## src/rtl/heartbeat_pulse_generator_if.sv

```systemverilog
// Control and status bundle for the heartbeat pulse generator.
// The master side is the stimulus/configuration owner and the slave side is the generator.
interface heartbeat_pulse_generator_if;
    logic        enable;
    logic [11:0] rr_period_ms;
    logic        cfg_load;
    logic        jitter_en;
    logic        skip_en;
    logic        pulse_out;
    logic        beat_strobe;
    logic        missed_strobe;
    logic [7:0]  beat_count;
    logic [11:0] cfg_active;
    logic        running;

    modport master (
        output enable, rr_period_ms, cfg_load, jitter_en, skip_en,
        input  pulse_out, beat_strobe, missed_strobe, beat_count, cfg_active, running
    );

    modport slave (
        input  enable, rr_period_ms, cfg_load, jitter_en, skip_en,
        output pulse_out, beat_strobe, missed_strobe, beat_count, cfg_active, running
    );
endinterface

```

## src/rtl/heartbeat_pulse_generator.sv

```systemverilog
// Heartbeat pulse generator: a programmable-period pulse train with optional LFSR jitter
// and periodic dropped beats. One clk_div cycle represents 1 ms.
module heartbeat_pulse_generator #(
    parameter int unsigned PULSE_WIDTH_MS = 10,
    parameter int unsigned SKIP_N         = 8,
    parameter logic [7:0]  LFSR_SEED      = 8'hA5
) (
    input logic                        clk_div,
    input logic                        rst_n,
    heartbeat_pulse_generator_if.slave bus
);

    localparam logic [1:0]  S_IDLE     = 2'd0;
    localparam logic [1:0]  S_HIGH     = 2'd1;
    localparam logic [1:0]  S_LOW      = 2'd2;
    localparam logic [11:0] RST_PERIOD = 12'd1000;
    localparam logic [11:0] MIN_PERIOD = 12'(PULSE_WIDTH_MS + 1);
    localparam logic [11:0] PW_M1      = 12'(PULSE_WIDTH_MS - 1);
    localparam logic [7:0]  IDX_LAST   = 8'(SKIP_N - 1);

    function automatic logic [11:0] clamp_load(input logic [11:0] v);
        return (v < MIN_PERIOD) ? MIN_PERIOD : v;
    endfunction

    // 14 signed bits give headroom for both cfg-8 going negative and 4095+7 overflowing.
    function automatic logic [11:0] sat_period(input logic signed [13:0] v);
        if (v < $signed({2'b00, MIN_PERIOD}))
            return MIN_PERIOD;
        else if (v > 14'sd4095)
            return 12'hFFF;
        else
            return v[11:0];
    endfunction

    function automatic logic [7:0] lfsr_next(input logic [7:0] l);
        return {l[6:0], l[7] ^ l[5] ^ l[4] ^ l[3]};
    endfunction

    logic [1:0]  state_q, state_d;
    logic [11:0] cnt_q, cnt_d;
    logic [11:0] low_rem_q, low_rem_d;
    logic [11:0] pend_q, pend_d;
    logic [11:0] cfg_q, cfg_d;
    logic [7:0]  idx_q, idx_d;
    logic [7:0]  lfsr_q, lfsr_d;
    logic [7:0]  beat_cnt_q, beat_cnt_d;
    logic        pulse_q, pulse_d;
    logic        strobe_q, strobe_d;
    logic        missed_q, missed_d;
    logic        running_q, running_d;

    logic               start;
    logic               drop;
    logic signed [13:0] jit;
    logic [11:0]        p_new;

    always_comb begin
        state_d = state_q;
        start   = 1'b0;
        case (state_q)
            S_IDLE: begin
                if (bus.enable) begin
                    state_d = S_HIGH;
                    start   = 1'b1;
                end
            end
            S_HIGH: begin
                if (!bus.enable)
                    state_d = S_IDLE;
                else if (cnt_q == 12'd0)
                    state_d = S_LOW;
            end
            S_LOW: begin
                if (!bus.enable)
                    state_d = S_IDLE;
                else if (cnt_q == 12'd0) begin
                    state_d = S_HIGH;
                    start   = 1'b1;
                end
            end
            default: state_d = S_IDLE;
        endcase
    end

    // The beat about to start takes its period from the pending value, not the old cfg_active.
    always_comb begin
        drop  = start && bus.skip_en && (idx_q == IDX_LAST);
        jit   = $signed({2'b00, pend_q}) + $signed({10'd0, lfsr_q[3:0]}) - 14'sd8;
        p_new = bus.jitter_en ? sat_period(jit) : pend_q;
    end

    always_comb begin
        cnt_d      = cnt_q;
        low_rem_d  = low_rem_q;
        cfg_d      = cfg_q;
        idx_d      = idx_q;
        lfsr_d     = lfsr_q;
        beat_cnt_d = beat_cnt_q;
        pulse_d    = 1'b0;
        strobe_d   = 1'b0;
        missed_d   = 1'b0;
        running_d  = (state_d != S_IDLE);
        pend_d     = bus.cfg_load ? clamp_load(bus.rr_period_ms) : pend_q;

        if (start) begin
            cnt_d     = PW_M1;
            low_rem_d = p_new - MIN_PERIOD;
            cfg_d     = pend_q;
            idx_d     = (idx_q == IDX_LAST) ? 8'd0 : idx_q + 8'd1;
            lfsr_d    = lfsr_next(lfsr_q);
            pulse_d   = !drop;
            strobe_d  = !drop;
            missed_d  = drop;
            if (!drop)
                beat_cnt_d = beat_cnt_q + 8'd1;
        end else if (state_q == S_HIGH && state_d == S_LOW) begin
            cnt_d = low_rem_q;
        end else if (state_d != S_IDLE) begin
            cnt_d   = cnt_q - 12'd1;
            pulse_d = (state_d == S_HIGH) && pulse_q;
        end
    end

    always_ff @(posedge clk_div or negedge rst_n) begin
        if (!rst_n) begin
            state_q    <= S_IDLE;
            cnt_q      <= 12'd0;
            low_rem_q  <= 12'd0;
            pend_q     <= RST_PERIOD;
            cfg_q      <= RST_PERIOD;
            idx_q      <= 8'd0;
            lfsr_q     <= LFSR_SEED;
            beat_cnt_q <= 8'd0;
            pulse_q    <= 1'b0;
            strobe_q   <= 1'b0;
            missed_q   <= 1'b0;
            running_q  <= 1'b0;
        end else begin
            state_q    <= state_d;
            cnt_q      <= cnt_d;
            low_rem_q  <= low_rem_d;
            pend_q     <= pend_d;
            cfg_q      <= cfg_d;
            idx_q      <= idx_d;
            lfsr_q     <= lfsr_d;
            beat_cnt_q <= beat_cnt_d;
            pulse_q    <= pulse_d;
            strobe_q   <= strobe_d;
            missed_q   <= missed_d;
            running_q  <= running_d;
        end
    end

    assign bus.pulse_out     = pulse_q;
    assign bus.beat_strobe   = strobe_q;
    assign bus.missed_strobe = missed_q;
    assign bus.beat_count    = beat_cnt_q;
    assign bus.cfg_active    = cfg_q;
    assign bus.running       = running_q;

endmodule

```

## src/flat_wrapper.sv

```systemverilog
// flat-port wrapper written by rule: the top's interface ports become plain ports
module heartbeat_pulse_generator_flat 
#(
    parameter int unsigned PULSE_WIDTH_MS = 10,
    parameter int unsigned SKIP_N         = 8,
    parameter logic [7:0]  LFSR_SEED      = 8'hA5
)
  (clk_div, rst_n, bus_enable, bus_rr_period_ms, bus_cfg_load, bus_jitter_en, bus_skip_en, bus_pulse_out, bus_beat_strobe, bus_missed_strobe, bus_beat_count, bus_cfg_active, bus_running);
  heartbeat_pulse_generator_if bus_i ();
  input logic clk_div;
  input logic rst_n;
  input wire logic [$bits(bus_i.enable)-1:0] bus_enable;
  input wire logic [$bits(bus_i.rr_period_ms)-1:0] bus_rr_period_ms;
  input wire logic [$bits(bus_i.cfg_load)-1:0] bus_cfg_load;
  input wire logic [$bits(bus_i.jitter_en)-1:0] bus_jitter_en;
  input wire logic [$bits(bus_i.skip_en)-1:0] bus_skip_en;
  output wire logic [$bits(bus_i.pulse_out)-1:0] bus_pulse_out;
  output wire logic [$bits(bus_i.beat_strobe)-1:0] bus_beat_strobe;
  output wire logic [$bits(bus_i.missed_strobe)-1:0] bus_missed_strobe;
  output wire logic [$bits(bus_i.beat_count)-1:0] bus_beat_count;
  output wire logic [$bits(bus_i.cfg_active)-1:0] bus_cfg_active;
  output wire logic [$bits(bus_i.running)-1:0] bus_running;
  assign bus_i.enable = bus_enable;
  assign bus_i.rr_period_ms = bus_rr_period_ms;
  assign bus_i.cfg_load = bus_cfg_load;
  assign bus_i.jitter_en = bus_jitter_en;
  assign bus_i.skip_en = bus_skip_en;
  assign bus_pulse_out = bus_i.pulse_out;
  assign bus_beat_strobe = bus_i.beat_strobe;
  assign bus_missed_strobe = bus_i.missed_strobe;
  assign bus_beat_count = bus_i.beat_count;
  assign bus_cfg_active = bus_i.cfg_active;
  assign bus_running = bus_i.running;
  heartbeat_pulse_generator #(.PULSE_WIDTH_MS(PULSE_WIDTH_MS), .SKIP_N(SKIP_N), .LFSR_SEED(LFSR_SEED)) u_core (.clk_div(clk_div), .rst_n(rst_n), .bus(bus_i));
endmodule
```

## config.mk

```make
export PLATFORM = ihp-sg13g2
export DESIGN_NAME = heartbeat_pulse_generator_flat
export DESIGN_NICKNAME = d
export VERILOG_FILES = /design/src/rtl/heartbeat_pulse_generator_if.sv /design/src/rtl/heartbeat_pulse_generator.sv /design/src/flat_wrapper.sv
export SDC_FILE = /design/constraint.sdc
export NUM_CORES = 1
export LEC_CHECK = 0
export ABC_AREA = 1
export BUFFER_PORTS_ARGS = -buffer_cell sg13g2_buf_2
export CORE_UTILIZATION = 40
export DETAILED_ROUTE_END_ITERATION = 7
export SLEW_MARGIN = 25
export SYNTH_ARGS = -nofsm -noshare
export SYNTH_HDL_FRONTEND = slang
export SYNTH_SLANG_ARGS = --single-unit
```

## constraint.sdc

```tcl
create_clock -name clk_div -period 5.92 [get_ports clk_div]
set_input_delay 0.592 -clock clk_div [delete_from_list [all_inputs] [get_ports clk_div]]
set_output_delay 0.592 -clock clk_div [all_outputs]
set_load 0.05 [all_outputs]
```

==> run summary, run 1 <==
Syn_nets = 507
Final setup violation count = 0
# Post-CTS Setup Buffers = 0
Core box area = 0.0179 mm²
Die X = 171 µm
Place WS = 3.09 ns
Clk slew on worst S/H paths = 0.03 ns
Avg Cell Area, Syn = 15.1 µm²
Fin. Hold Viols = 0
Via Count = 3,255
Delay of the slowest critical-path stage = 0.21 ns
Fmax = 348 MHz
Seq/Total Area, Yosys = 51.7%
Post-synthesis cell type count = 28
Worst Setup SP = u_core.lfsr_q[0]
RR Endpoint = u_core.low_rem_q[11]
Post-Syn Area = 0.00739 mm²
Crit share post-route = 48.6%
Buffers on Ports = 41
Main synth FF type = dfrbpq_1
Pwr/cell area = 242 mW/mm²
Setup ws final = 3.05 ns
Row cnt = 35
Layout Cells excl Fill = 567
Status = complete, but fails checks
Initial antenna violation count = 0
Die height = 171 µm
DRT antenna net count = 0
Final Core Density = 46.3%
Worst r2r path cells = 25
Ys Warns = 1
Worst Path Arrival = 3.09 ns
Setup TNS = 0 ns
Clock Path Buffers = 2
Worst R2R Start = u_core.lfsr_q[0]
Hold Buf Count CTS = 0
Post_cts resized = 0
Placed insts = 548
Total CTS buffers = 17
# nets final = 585
Synth Instances = 489
Hold crit path type = reg2reg
LEAKAGE = 640 nW
DRC viols = 0
Reg2reg setup slack = 3.05 ns
Crit. End Element = register
FF+latch count, synth = 78
Wire length on Metal4 = 137 µm
Fillers = 1,081
Leading area contributor after synthesis = dfrbpq_1
Vias per cell = 5.74
Relative slew slack = 88.0%
Top cells by area, synth = dfrbpq_1 (52%), nand2_1 (7.6%), o21ai_1 (6.1%)
Die area = 0.0292 mm²
MaxCap Viol Count = 0
CTS tree = built
Setup crit start kind = register
Termination of the worst setup path = u_core.low_rem_q[11]
TAP cells = 0
Initial Util = 41.3%
Global route total overflow = 0
H-tree Lvls = 4
Final min period = 2.87 ns
Vias in the first global route = 3,353
Crit path max fanout = 8
Final wirelength = 11.9 mm
GP Congestion = 0.521
Final total power = 2.01 mW
Most used cell, CP = nand2_2
Max-slew violations = 0
RSZ-0062 raised after global routing = no
Inserted Diodes = 0
GRT Resource Usage Total = 5.75%
Cell at the root of the clock tree = buf_4
Drt initial violations = 163
Worst Skew = 0.00445 ns
Critical setup path kind = reg2reg
Area grow syn2layout = 12.0%
WL Metal2 = 6.29 mm
Worst ir drop on vdd = 2460 µV
WP data required = 6.14 ns
Yosys top cell area share = 51.7%
TritonRoute pass-1 iters = 4
Most frequent cell after synthesis = dfrbpq_1
Final HPWL DP = 9.18 mm
Later-pin clock latency in the skew report = 0.33 ns
Largest net degree at the start of global routing = 17
I/O pins = 42
Metal3 routed WL = 5.51 mm
First-pass GRT wire length = 19.3 mm
Actual slew at the worst max-slew pin = 0.302 ns
CTS Sinks = 78
Max-fanout violation count = 1
CP max-delay cell = dfrbpq_1
Layout cell share with drive strength beyond 1 = 13.9%
Failing checks = max-fanout violations
Wire per inst = 21.1 µm
Top cells by count, synth = dfrbpq_1 (78), nand2_1 (77), inv_1 (72)
## layout by cell type, fill, tap and decap left out, drive strengths merged
master	Yosys	layout
nor2	44	44
dfrbpq	78	78
nand2	89	89
o21ai	50	50
a21o	1	1
xnor2	27	27
or2	4	4
mux2	1	1
nor4	3	3
nand3	16	16
a21oi	26	26
nand4	4	4
nor2b	8	8
a22oi	23	23
nand3b	1	1
inv	74	76
buf	14	90
nor3	6	6
xor2	11	11
nand2b	7	7
and2	2	2
## sequential cells by signal, summed over array words and instances, names as in the netlist
name                      flops
u_core.bus.missed_strobe      1
u_core.bus.cfg_active        12
u_core.idx_q                  8
u_core.state_q                2
u_core.bus.pulse_out          1
u_core.cnt_q                 12
u_core.bus.beat_strobe        1
u_core.lfsr_q                 8
u_core.bus.beat_count         8
u_core.low_rem_q             12
u_core.bus.running            1
u_core.pend_q                12
## layer usage
layer	vias up	global-route usage (%)	share of wire (%)
Metal1	1788	-	-
Metal2	1433	13.8	53
Metal5	-	0	0
Metal4	0	0	1.1
Metal3	34	9.64	46
## critical path: cells and delay by family, from the launching register on
family,cells,cell delay (ns)
compound gates,2,0.30
xor+xnor,1,0.21
buf+inv,1,0.04
flops,1,0.21
simple gates,21,1.98
## worst min-delay path by stage
stage	cells after the start	startpoint	endpoint	slack (ns)
3_5_place_dp	2	u_core.idx_q[1]	u_core.idx_q[1]	0.27
6_report	1	u_core.lfsr_q[6]	u_core.lfsr_q[7]	0.28
2_1_floorplan	1	u_core.lfsr_q[6]	u_core.lfsr_q[7]	0.26
3_3_place_gp	1	u_core.lfsr_q[6]	u_core.lfsr_q[7]	0.26
5_1_grt	1	u_core.lfsr_q[6]	u_core.lfsr_q[7]	0.30
4_1_cts	2	u_core.idx_q[1]	u_core.idx_q[1]	0.28
## final cells by class
cell class / instances / area, µm² / share of cell area [%]
clock buffer: 17 / 392 / 4.73
sequential: 78 / 3820 / 46.1
timing repair buffer: 73 / 604 / 7.29
multi-input combinational: 323 / 3050 / 36.8
inverter: 74 / 410 / 4.95
clock inverter: 2 / 10.9 / 0.131
## kinds of logic after synthesis
logic type	count (synthesis)	synth area share (%)
xor+xnor	38	7.46
buf+inv	88	7.12
compound gates	100	12.9
simple gates	184	20.6
mux	1	0.245
flops	78	51.7
## through the flow
step	instance area (µm²)	hold WS, ns
final	8280	0.281
after detailed placement	7880	0.274
after CTS	8280	0.282
after global placement	7880	0.265
after floorplan	7390	0.258
after global routing	8280	0.297
## where the power goes
part           switching [mW]  internal, mW  total (mW)
logic                   0.389         0.228       0.617
registers              0.0761         0.973        1.05
clock network           0.137         0.205       0.342
Note: power is estimated with default switching activity, not from simulation.
==> run 2, diff against run 1 <==
==> constraint.sdc (replaced) <==
create_clock -name clk_div -period 2.5 [get_ports clk_div]
set_input_delay 0.25 -clock clk_div [delete_from_list [all_inputs] [get_ports clk_div]]
set_output_delay 0.25 -clock clk_div [all_outputs]
set_load 0.05 [all_outputs]
==> run 2 against run 1 <==
Compared with the run above: the flow finishes with violations (max-fanout violations, negative setup slack); combinational power rose to 2.7 times the previous value; non-clock buffer count rose by 69; fmax grew 6.5%; wire length rose by 7.9%; count of clock-buffer cells in the layout increased by 13; register-to-register slack worse by 3.2 ns; via count grew 11%; first-iteration DRC count down 9.8%; largest power group unchanged.
==> run summary, run 2 (synthesis gave the netlist of run 1 again) <==
Status = complete, but fails checks
Failing checks = max-fanout violations, negative setup slack
Core box area = 0.0179 mm² (unchanged)
CTS Sinks = 78 (unchanged)
Initial Util = 41.3% (unchanged)
Cell at the root of the clock tree = buf_4
Final wirelength = 12.9 mm (+7.9%)
Setup crit start kind = register
Die height = 171 µm (unchanged)
Fmax = 370 MHz (+6.5%)
GRT Resource Usage Total = 6.30% (+0.55 points)
Setup TNS = -0.841 ns (-0.841 ns)
Delay of the slowest critical-path stage = 0.19 ns (-0.02 ns)
Final HPWL DP = 9.28 mm (+1.1%)
TAP cells = 0 (unchanged)
Pwr/cell area = 560 mW/mm² (+130%)
Hold Buf Count CTS = 0 (unchanged)
Gate power share = 32.8% (+2.1 points)
Die area = 0.0292 mm² (unchanged)
H-tree Lvls = 4 (unchanged)
Buffers on Ports = 41 (unchanged)
Worst Min Path Start = bus_rr_period_ms[7]
RSZ-0062 raised after global routing = yes
Setup ws final = -0.200 ns (-3.24 ns)
Most used cell, CP = buf_1
DRC viols = 0 (unchanged)
Global route total overflow = 0 (unchanged)
Fillers = 1,060 (-1.9%)
Commonest non-fill, non-tap cell in the layout = buf_1
CTS tree = built
Leading cell types in the layout, fill and taps excluded = buf_1 (109), dfrbpq_1 (75), inv_1 (72)
Clk network pwr share = 17.9% (+0.9 points)
Relative slew slack = 90.8% (+2.8 points)
Sw Ratio = 30.3% (+0.31 points)
Worst Path Arrival = 2.91 ns (-0.18 ns)
# nets final = 654 (+12%)
Place WS = -0.0824 ns (-3.18 ns)
WP data required = 2.71 ns (-3.43 ns)
Wire per inst = 19.9 µm (-5.7%)
Area grow syn2layout = 21.5%
TritonRoute pass-1 iters = 4 (unchanged)
Vias per cell = 5.54 (-3.5%)
Layout cell share with drive strength beyond 1 = 17.1% (+3.2 points)
Part of the power in registers = 49.4% (-2.9 points)
Final min period = 2.70 ns (-0.175 ns)
Later-pin clock latency in the skew report = 0.34 ns (about the same)
NetSw = 1.52 mW (+150%)
Vias in the first global route = 3,751 (+12%)
Drt initial violations = 147 (-9.8%)
Total CTS buffers = 17 (unchanged)
Fin. Hold Viols = 0 (unchanged)
Final setup violation count = 6 (+6)
Initial antenna violation count = 0 (unchanged)
Internal = 3.51 mW (+150%)
Die X = 171 µm (unchanged)
MaxCap Viol Count = 0 (unchanged)
Crit share post-route = 108% (+59 points)
Max-fanout violation count = 1 (unchanged)
Clock Path Buffers = 2 (unchanged)
Worst ir drop on vdd = 16,500 µV (+570%)
Crit. End Element = register
Crit path max fanout = 4 (-4)
Worst Skew = 0.00790 ns (+0.00345 ns)
Hold slack = 0.0531 ns (-0.228 ns)
Actual slew at the worst max-slew pin = 0.231 ns (-0.0708 ns)
Row cnt = 35 (unchanged)
Worst R2R Start = u_core.lfsr_q[0]
Via Count = 3,597 (+11%)
CP max-delay cell = dfrbpq_2
Critical setup path kind = reg2reg
Hold crit path type = in2reg
Inserted Diodes = 0 (unchanged)
Max-slew violations = 0 (unchanged)
I/O pins = 42 (unchanged)
LEAKAGE = 603 nW (-5.8%)
DRT antenna net count = 0 (unchanged)
Largest net degree at the start of global routing = 17 (unchanged)
Area taken by multi-input logic gates = 0.00313 mm² (+2.6%)
Storage element area = 0.00383 mm² (+0.14%)
Worst Setup SP = u_core.lfsr_q[0]
Clk slew on worst S/H paths = 0.04 ns (about the same)
First-pass GRT wire length = 21.3 mm (+11%)
GP Congestion = 0.524 (+0.56%)
run 2: power by group through the flow:
stage | sequential, mW | combinational, mW | clock [mW]
2_1_floorplan | 2.63 | 0.960 | 0
3_3_place_gp | 2.49 | 1.53 | 0
3_5_place_dp | 2.50 | 1.55 | 0
4_1_cts | 2.48 | 1.61 | 0.917
5_1_grt | 2.53 | 1.83 | 0.966
6_report | 2.48 | 1.65 | 0.899
run 2: area by class of cell:
cell class / instances / share of cell area, %
clock inverters: 2 / 0.121
inverters: 74 / 4.61
clock buffers: 30 / 5.41
multi-input cells: 323 / 34.8
repair buffers: 142 / 12.5
flip-flops and latches: 78 / 42.6
run 2: worst max-delay path: cells and delay by family (launching register included):
family	cells	cell delay [ns]
AND/OR/NAND/NOR	16	1.17
buffers and inverters	10	0.65
XOR/XNOR	3	0.40
flip-flops	1	0.19
AO/OA/AOI/OAI	2	0.16
run 2: through the flow:
stage / std cells / instance area, µm² / total power, mW / util [%]
after global routing: 649 / 8980 / 5.33 / 50.2
final: 649 / 8980 / 5.03 / 50.2
after detailed placement: 581 / 8120 / 4.05 / 45.4
after CTS: 642 / 8850 / 5.01 / 49.4
after floorplan: 489 / 7400 / 3.59 / -
after global placement: 581 / 8120 / 4.02 / 45.4
run 2: worst paths after layout:
path | end | slack [ns] | cells after the start
max in group asynchronous | u_core.bus.beat_count[4] | 1.64 | 4
min in group asynchronous | u_core.lfsr_q[0] | 0.16 | 1
min reg2reg | u_core.idx_q[7] | 0.28 | 1
max reg2reg | u_core.low_rem_q[3] | -0.20 | 31
min | u_core.pend_q[7] | 0.05 | 2
max | u_core.low_rem_q[3] | -0.20 | 31
run 2: what timing repair did:
item	4_1_cts	5_1_grt
gates resized for setup	3	27
setup buffers	30	8
endpoints found under the setup margin	5	30
endpoints found under the hold margin	0	0
pin swaps	10	14
run 2: routing by layer:
metal	GRT usage [%]	vias to the layer above	wire (µm)
Metal5	0	-	0
Metal4	0.250	2	518
Metal3	9.97	86	5540
Metal2	15.6	1564	6820
Metal1	-	1945	-
==> run 3, diff against run 2 <==
--- a/config.mk
+++ b/config.mk
@@ -5,10 +5,10 @@
 export SDC_FILE = /design/constraint.sdc
 export NUM_CORES = 1
 export LEC_CHECK = 0
-export ABC_AREA = 1
 export BUFFER_PORTS_ARGS = -buffer_cell sg13g2_buf_2
 export CORE_UTILIZATION = 40
 export DETAILED_ROUTE_END_ITERATION = 7
+export SKIP_CTS_REPAIR_TIMING = 1
 export SLEW_MARGIN = 25
 export SYNTH_ARGS = -nofsm -noshare
 export SYNTH_HDL_FRONTEND = slang
==> run 3 against run 2 <==
Compared with the run above: the flow finishes with violations (max-fanout violations); worst hold slack improved by 0.041 ns; register-to-register slack improved by 0.43 ns; wire length up 15%.
==> run summary, run 3 <==
Initial antenna violation count = 0 (unchanged)
Die height = 180 µm (+5.3%)
Worst Setup SP = u_core.pend_q[1]
Crit path max fanout = 8 (+4)
Initial Util = 41.6% (+0.33 points)
Reg2reg setup slack = 0.23 ns (+0.43 ns)
Hold slack = 0.0938 ns (+0.0407 ns)
Sw Ratio = 25.1% (-5.1 points)
Fmax = 440 MHz (+19%)
Final HPWL DP = 11.4 mm (+23%)
Syn_nets = 549 (+8.3%)
Final min period = 2.27 ns (-0.428 ns)
Area grow syn2layout = 10.8%
Yosys top cell area share = 45.4% (-6.2 points)
Status = complete, but fails checks
Relative slew slack = 87.4% (-3.4 points)
Inserted Diodes = 0 (unchanged)
Die area = 0.0324 mm² (+11%)
Fin. Hold Viols = 0 (unchanged)
Leading area contributor after synthesis = dfrbpq_1
Top cells by count, synth = dfrbpq_1 (78), o21ai_1 (77), nand2_1 (53)
CTS Sinks = 78 (unchanged)
Vias per cell = 6.37 (+15%)
TAP cells = 0 (unchanged)
Internal = 3.39 mW (-3.4%)
# nets final = 617 (-5.7%)
Hold crit path type = in2reg
CP bufs+invs = 2 (-8)
Final setup violation count = 0 (-6)
Vias in the first global route = 3,906 (+4.1%)
Post-Syn Area = 0.00841 mm² (+14%)
Later-pin clock latency in the skew report = 0.30 ns (-0.04 ns)
I/O pins = 42 (unchanged)
Critical setup path kind = reg2reg
Largest net degree at the start of global routing = 17 (unchanged)
Worst Hold End = u_core.pend_q[6]
DRC viols = 0 (unchanged)
Post-synthesis cell type count = 41 (+46%)
CP max-delay cell = dfrbpq_1
Avg Cell Area, Syn = 15.8 µm² (+4.7%)
Grt Metal2 use = 16.3% (+0.74 points)
Final total power = 4.53 mW (-10%)
Crit share post-route = 90.9% (-17 points)
Crit. End Element = register
Worst Path Arrival = 2.45 ns (-0.46 ns)
Layout cell share with drive strength beyond 1 = 14.4% (-2.7 points)
Main synth FF type = dfrbpq_1
Most frequent cell after synthesis = dfrbpq_1
DRT antenna net count = 0 (unchanged)
Core box area = 0.0202 mm² (+13%)
Crit-path cells = or2_1 > a221oi_1 > buf_2 > nor2_2 > a22oi_1 > a22oi_1 > nor3_2 > a22oi_1 > a221oi_1 > buf_2 > nand4_1 > xnor2_1 > mux2_1
TritonRoute pass-1 iters = 4 (unchanged)
Delay of the slowest critical-path stage = 0.23 ns (+0.04 ns)
Via Count = 3,817 (+6.1%)
Cell at the root of the clock tree = buf_8
CP top delay family = compound AO/OA/AOI/OAI gates
Top cells by area, synth = dfrbpq_1 (45%), o21ai_1 (8.3%), nand2_1 (4.6%)
Max-fanout violation count = 1 (unchanged)
Row cnt = 37 (+5.7%)
Worst ir drop on vdd = 4490 µV (-73%)
FF+latch count, synth = 78 (unchanged)
Max-slew violations = 0 (unchanged)
WP data required = 2.68 ns (-0.03 ns)
Clk slew on worst S/H paths = 0.03 ns (about the same)
Final wirelength = 14.8 mm (+15%)
MaxCap Viol Count = 0 (unchanged)
Metal4 track demand over resource = 0.126% (-0.12 points)
Die X = 180 µm (+5.3%)
Gate power share = 20.1% (-13 points)
Seq/Total Area, Yosys = 45.4% (-6.2 points)
Worst Min Path Start = bus_rr_period_ms[6]
NetSw = 1.14 mW (-25%)
Worst r2r path cells = 13 (-58%)
GRT Resource Usage Total = 6.45% (+0.15 points)
Clk network pwr share = 30.2% (+12 points)
Worst hold path stage count = 2 (unchanged)
Global route total overflow = 0 (unchanged)
Leading cell types in the layout, fill and taps excluded = dfrbpq_1 (78), o21ai_1 (77), nand2_1 (53)
CTS tree = built
First-pass GRT wire length = 24.1 mm (+13%)
LEAKAGE = 734 nW (+22%)
Failing checks = max-fanout violations
Clock Path Buffers = 2 (unchanged)
GR peak layer = Metal2
Most used cell, CP = a22oi_1
RR Endpoint = u_core.low_rem_q[10]
Worst R2R Start = u_core.pend_q[1]
Part of the power in registers = 49.8% (+0.4 points)
H-tree Lvls = 4 (unchanged)
Wire per inst = 24.8 µm (+25%)
GP Congestion = 0.511 (-2.5%)
Synth Instances = 531 (+8.6%)
Ys Warns = 1 (unchanged)
Commonest non-fill, non-tap cell in the layout = dfrbpq_1
Total CTS buffers = 17 (unchanged)
Actual slew at the worst max-slew pin = 0.316 ns (+0.0848 ns)
Worst Skew = 0.0110 ns (+0.00306 ns)
Drt initial violations = 214 (+46%)
Pwr/cell area = 486 mW/mm² (-13%)
Buffers on Ports = 41 (unchanged)
Setup crit start kind = register
Metal3 Usage GRT = 10.0% (+0.050 points)
[run 3: through the flow]
step / std cells / worst slack, ns / util (%) / area (µm²) / setup TNS [ns]
2_1_floorplan: 531 / 0.501 / - / 8410 / 0
3_3_place_gp: 579 / 0.212 / 42.3 / 8540 / 0
3_5_place_dp: 579 / 0.131 / 42.3 / 8540 / 0
4_1_cts: 598 / 0.127 / 46.0 / 9300 / 0
5_1_grt: 599 / -0.00217 / 46.1 / 9320 / -0.00217
6_report: 599 / 0.228 / 46.1 / 9320 / 0
[run 3: power groups by stage]
stage               Combinational, mW  Sequential (mW)  Clock, mW
floorplan                       0.674             2.32          0
detailed placement              0.902             2.27          0
global placement                0.890             2.25          0
finish                          0.908             2.25       1.37
CTS                             0.908             2.26       1.39
global route                     1.00             2.29       1.44
[run 3: cell families after synthesis]
kind of cell           synth area share, %
AO/OA/AOI/OAI                         15.9
XOR/XNOR                              5.01
buffers and inverters                 8.95
flip-flops                            45.4
multiplexers                          1.75
AND/OR/NAND/NOR                       23.0
[run 3: cell type report]
| type | count | area (µm²) |
|---|---|---|
| fillers | 1196 | 10900 |
| multi-input cells | 382 | 3840 |
| flip-flops and latches | 78 | 3820 |
| clock buffers | 17 | 749 |
| repair buffers | 86 | 706 |
| inverters | 34 | 192 |
| clock inverters | 2 | 10.9 |
[run 3: metal layers]
metal / wire (µm) / part of all wire (%) / vias up
Metal5: 33 / 0.22 / -
Metal4: 592 / 4.0 / 2
Metal3: 6330 / 43 / 86
Metal2: 7890 / 53 / 1705
Metal1: - / - / 2024
[run 3: how the worst max path moves through the flow]
stage	endpoint	slack, ns	depth (start not counted)
after floorplan	u_core.low_rem_q[10]	0.50	14
after global placement	u_core.low_rem_q[10]	0.21	12
after detailed placement	u_core.low_rem_q[10]	0.13	12
after CTS	u_core.low_rem_q[10]	0.13	12
after global routing	u_core.low_rem_q[11]	-0.002	13
final	u_core.low_rem_q[10]	0.23	13
[run 3: worst reg2reg max path, stage by stage, from the launching register on]
cell      delay (ns)
dfrbpq_1        0.23
or2_1           0.13
a221oi_1        0.20
buf_2           0.19
nor2_2          0.08
a22oi_1         0.16
a22oi_1         0.13
nor3_2          0.16
a22oi_1         0.19
a221oi_1        0.18
buf_2           0.13
nand4_1         0.14
xnor2_1         0.13
mux2_1          0.12
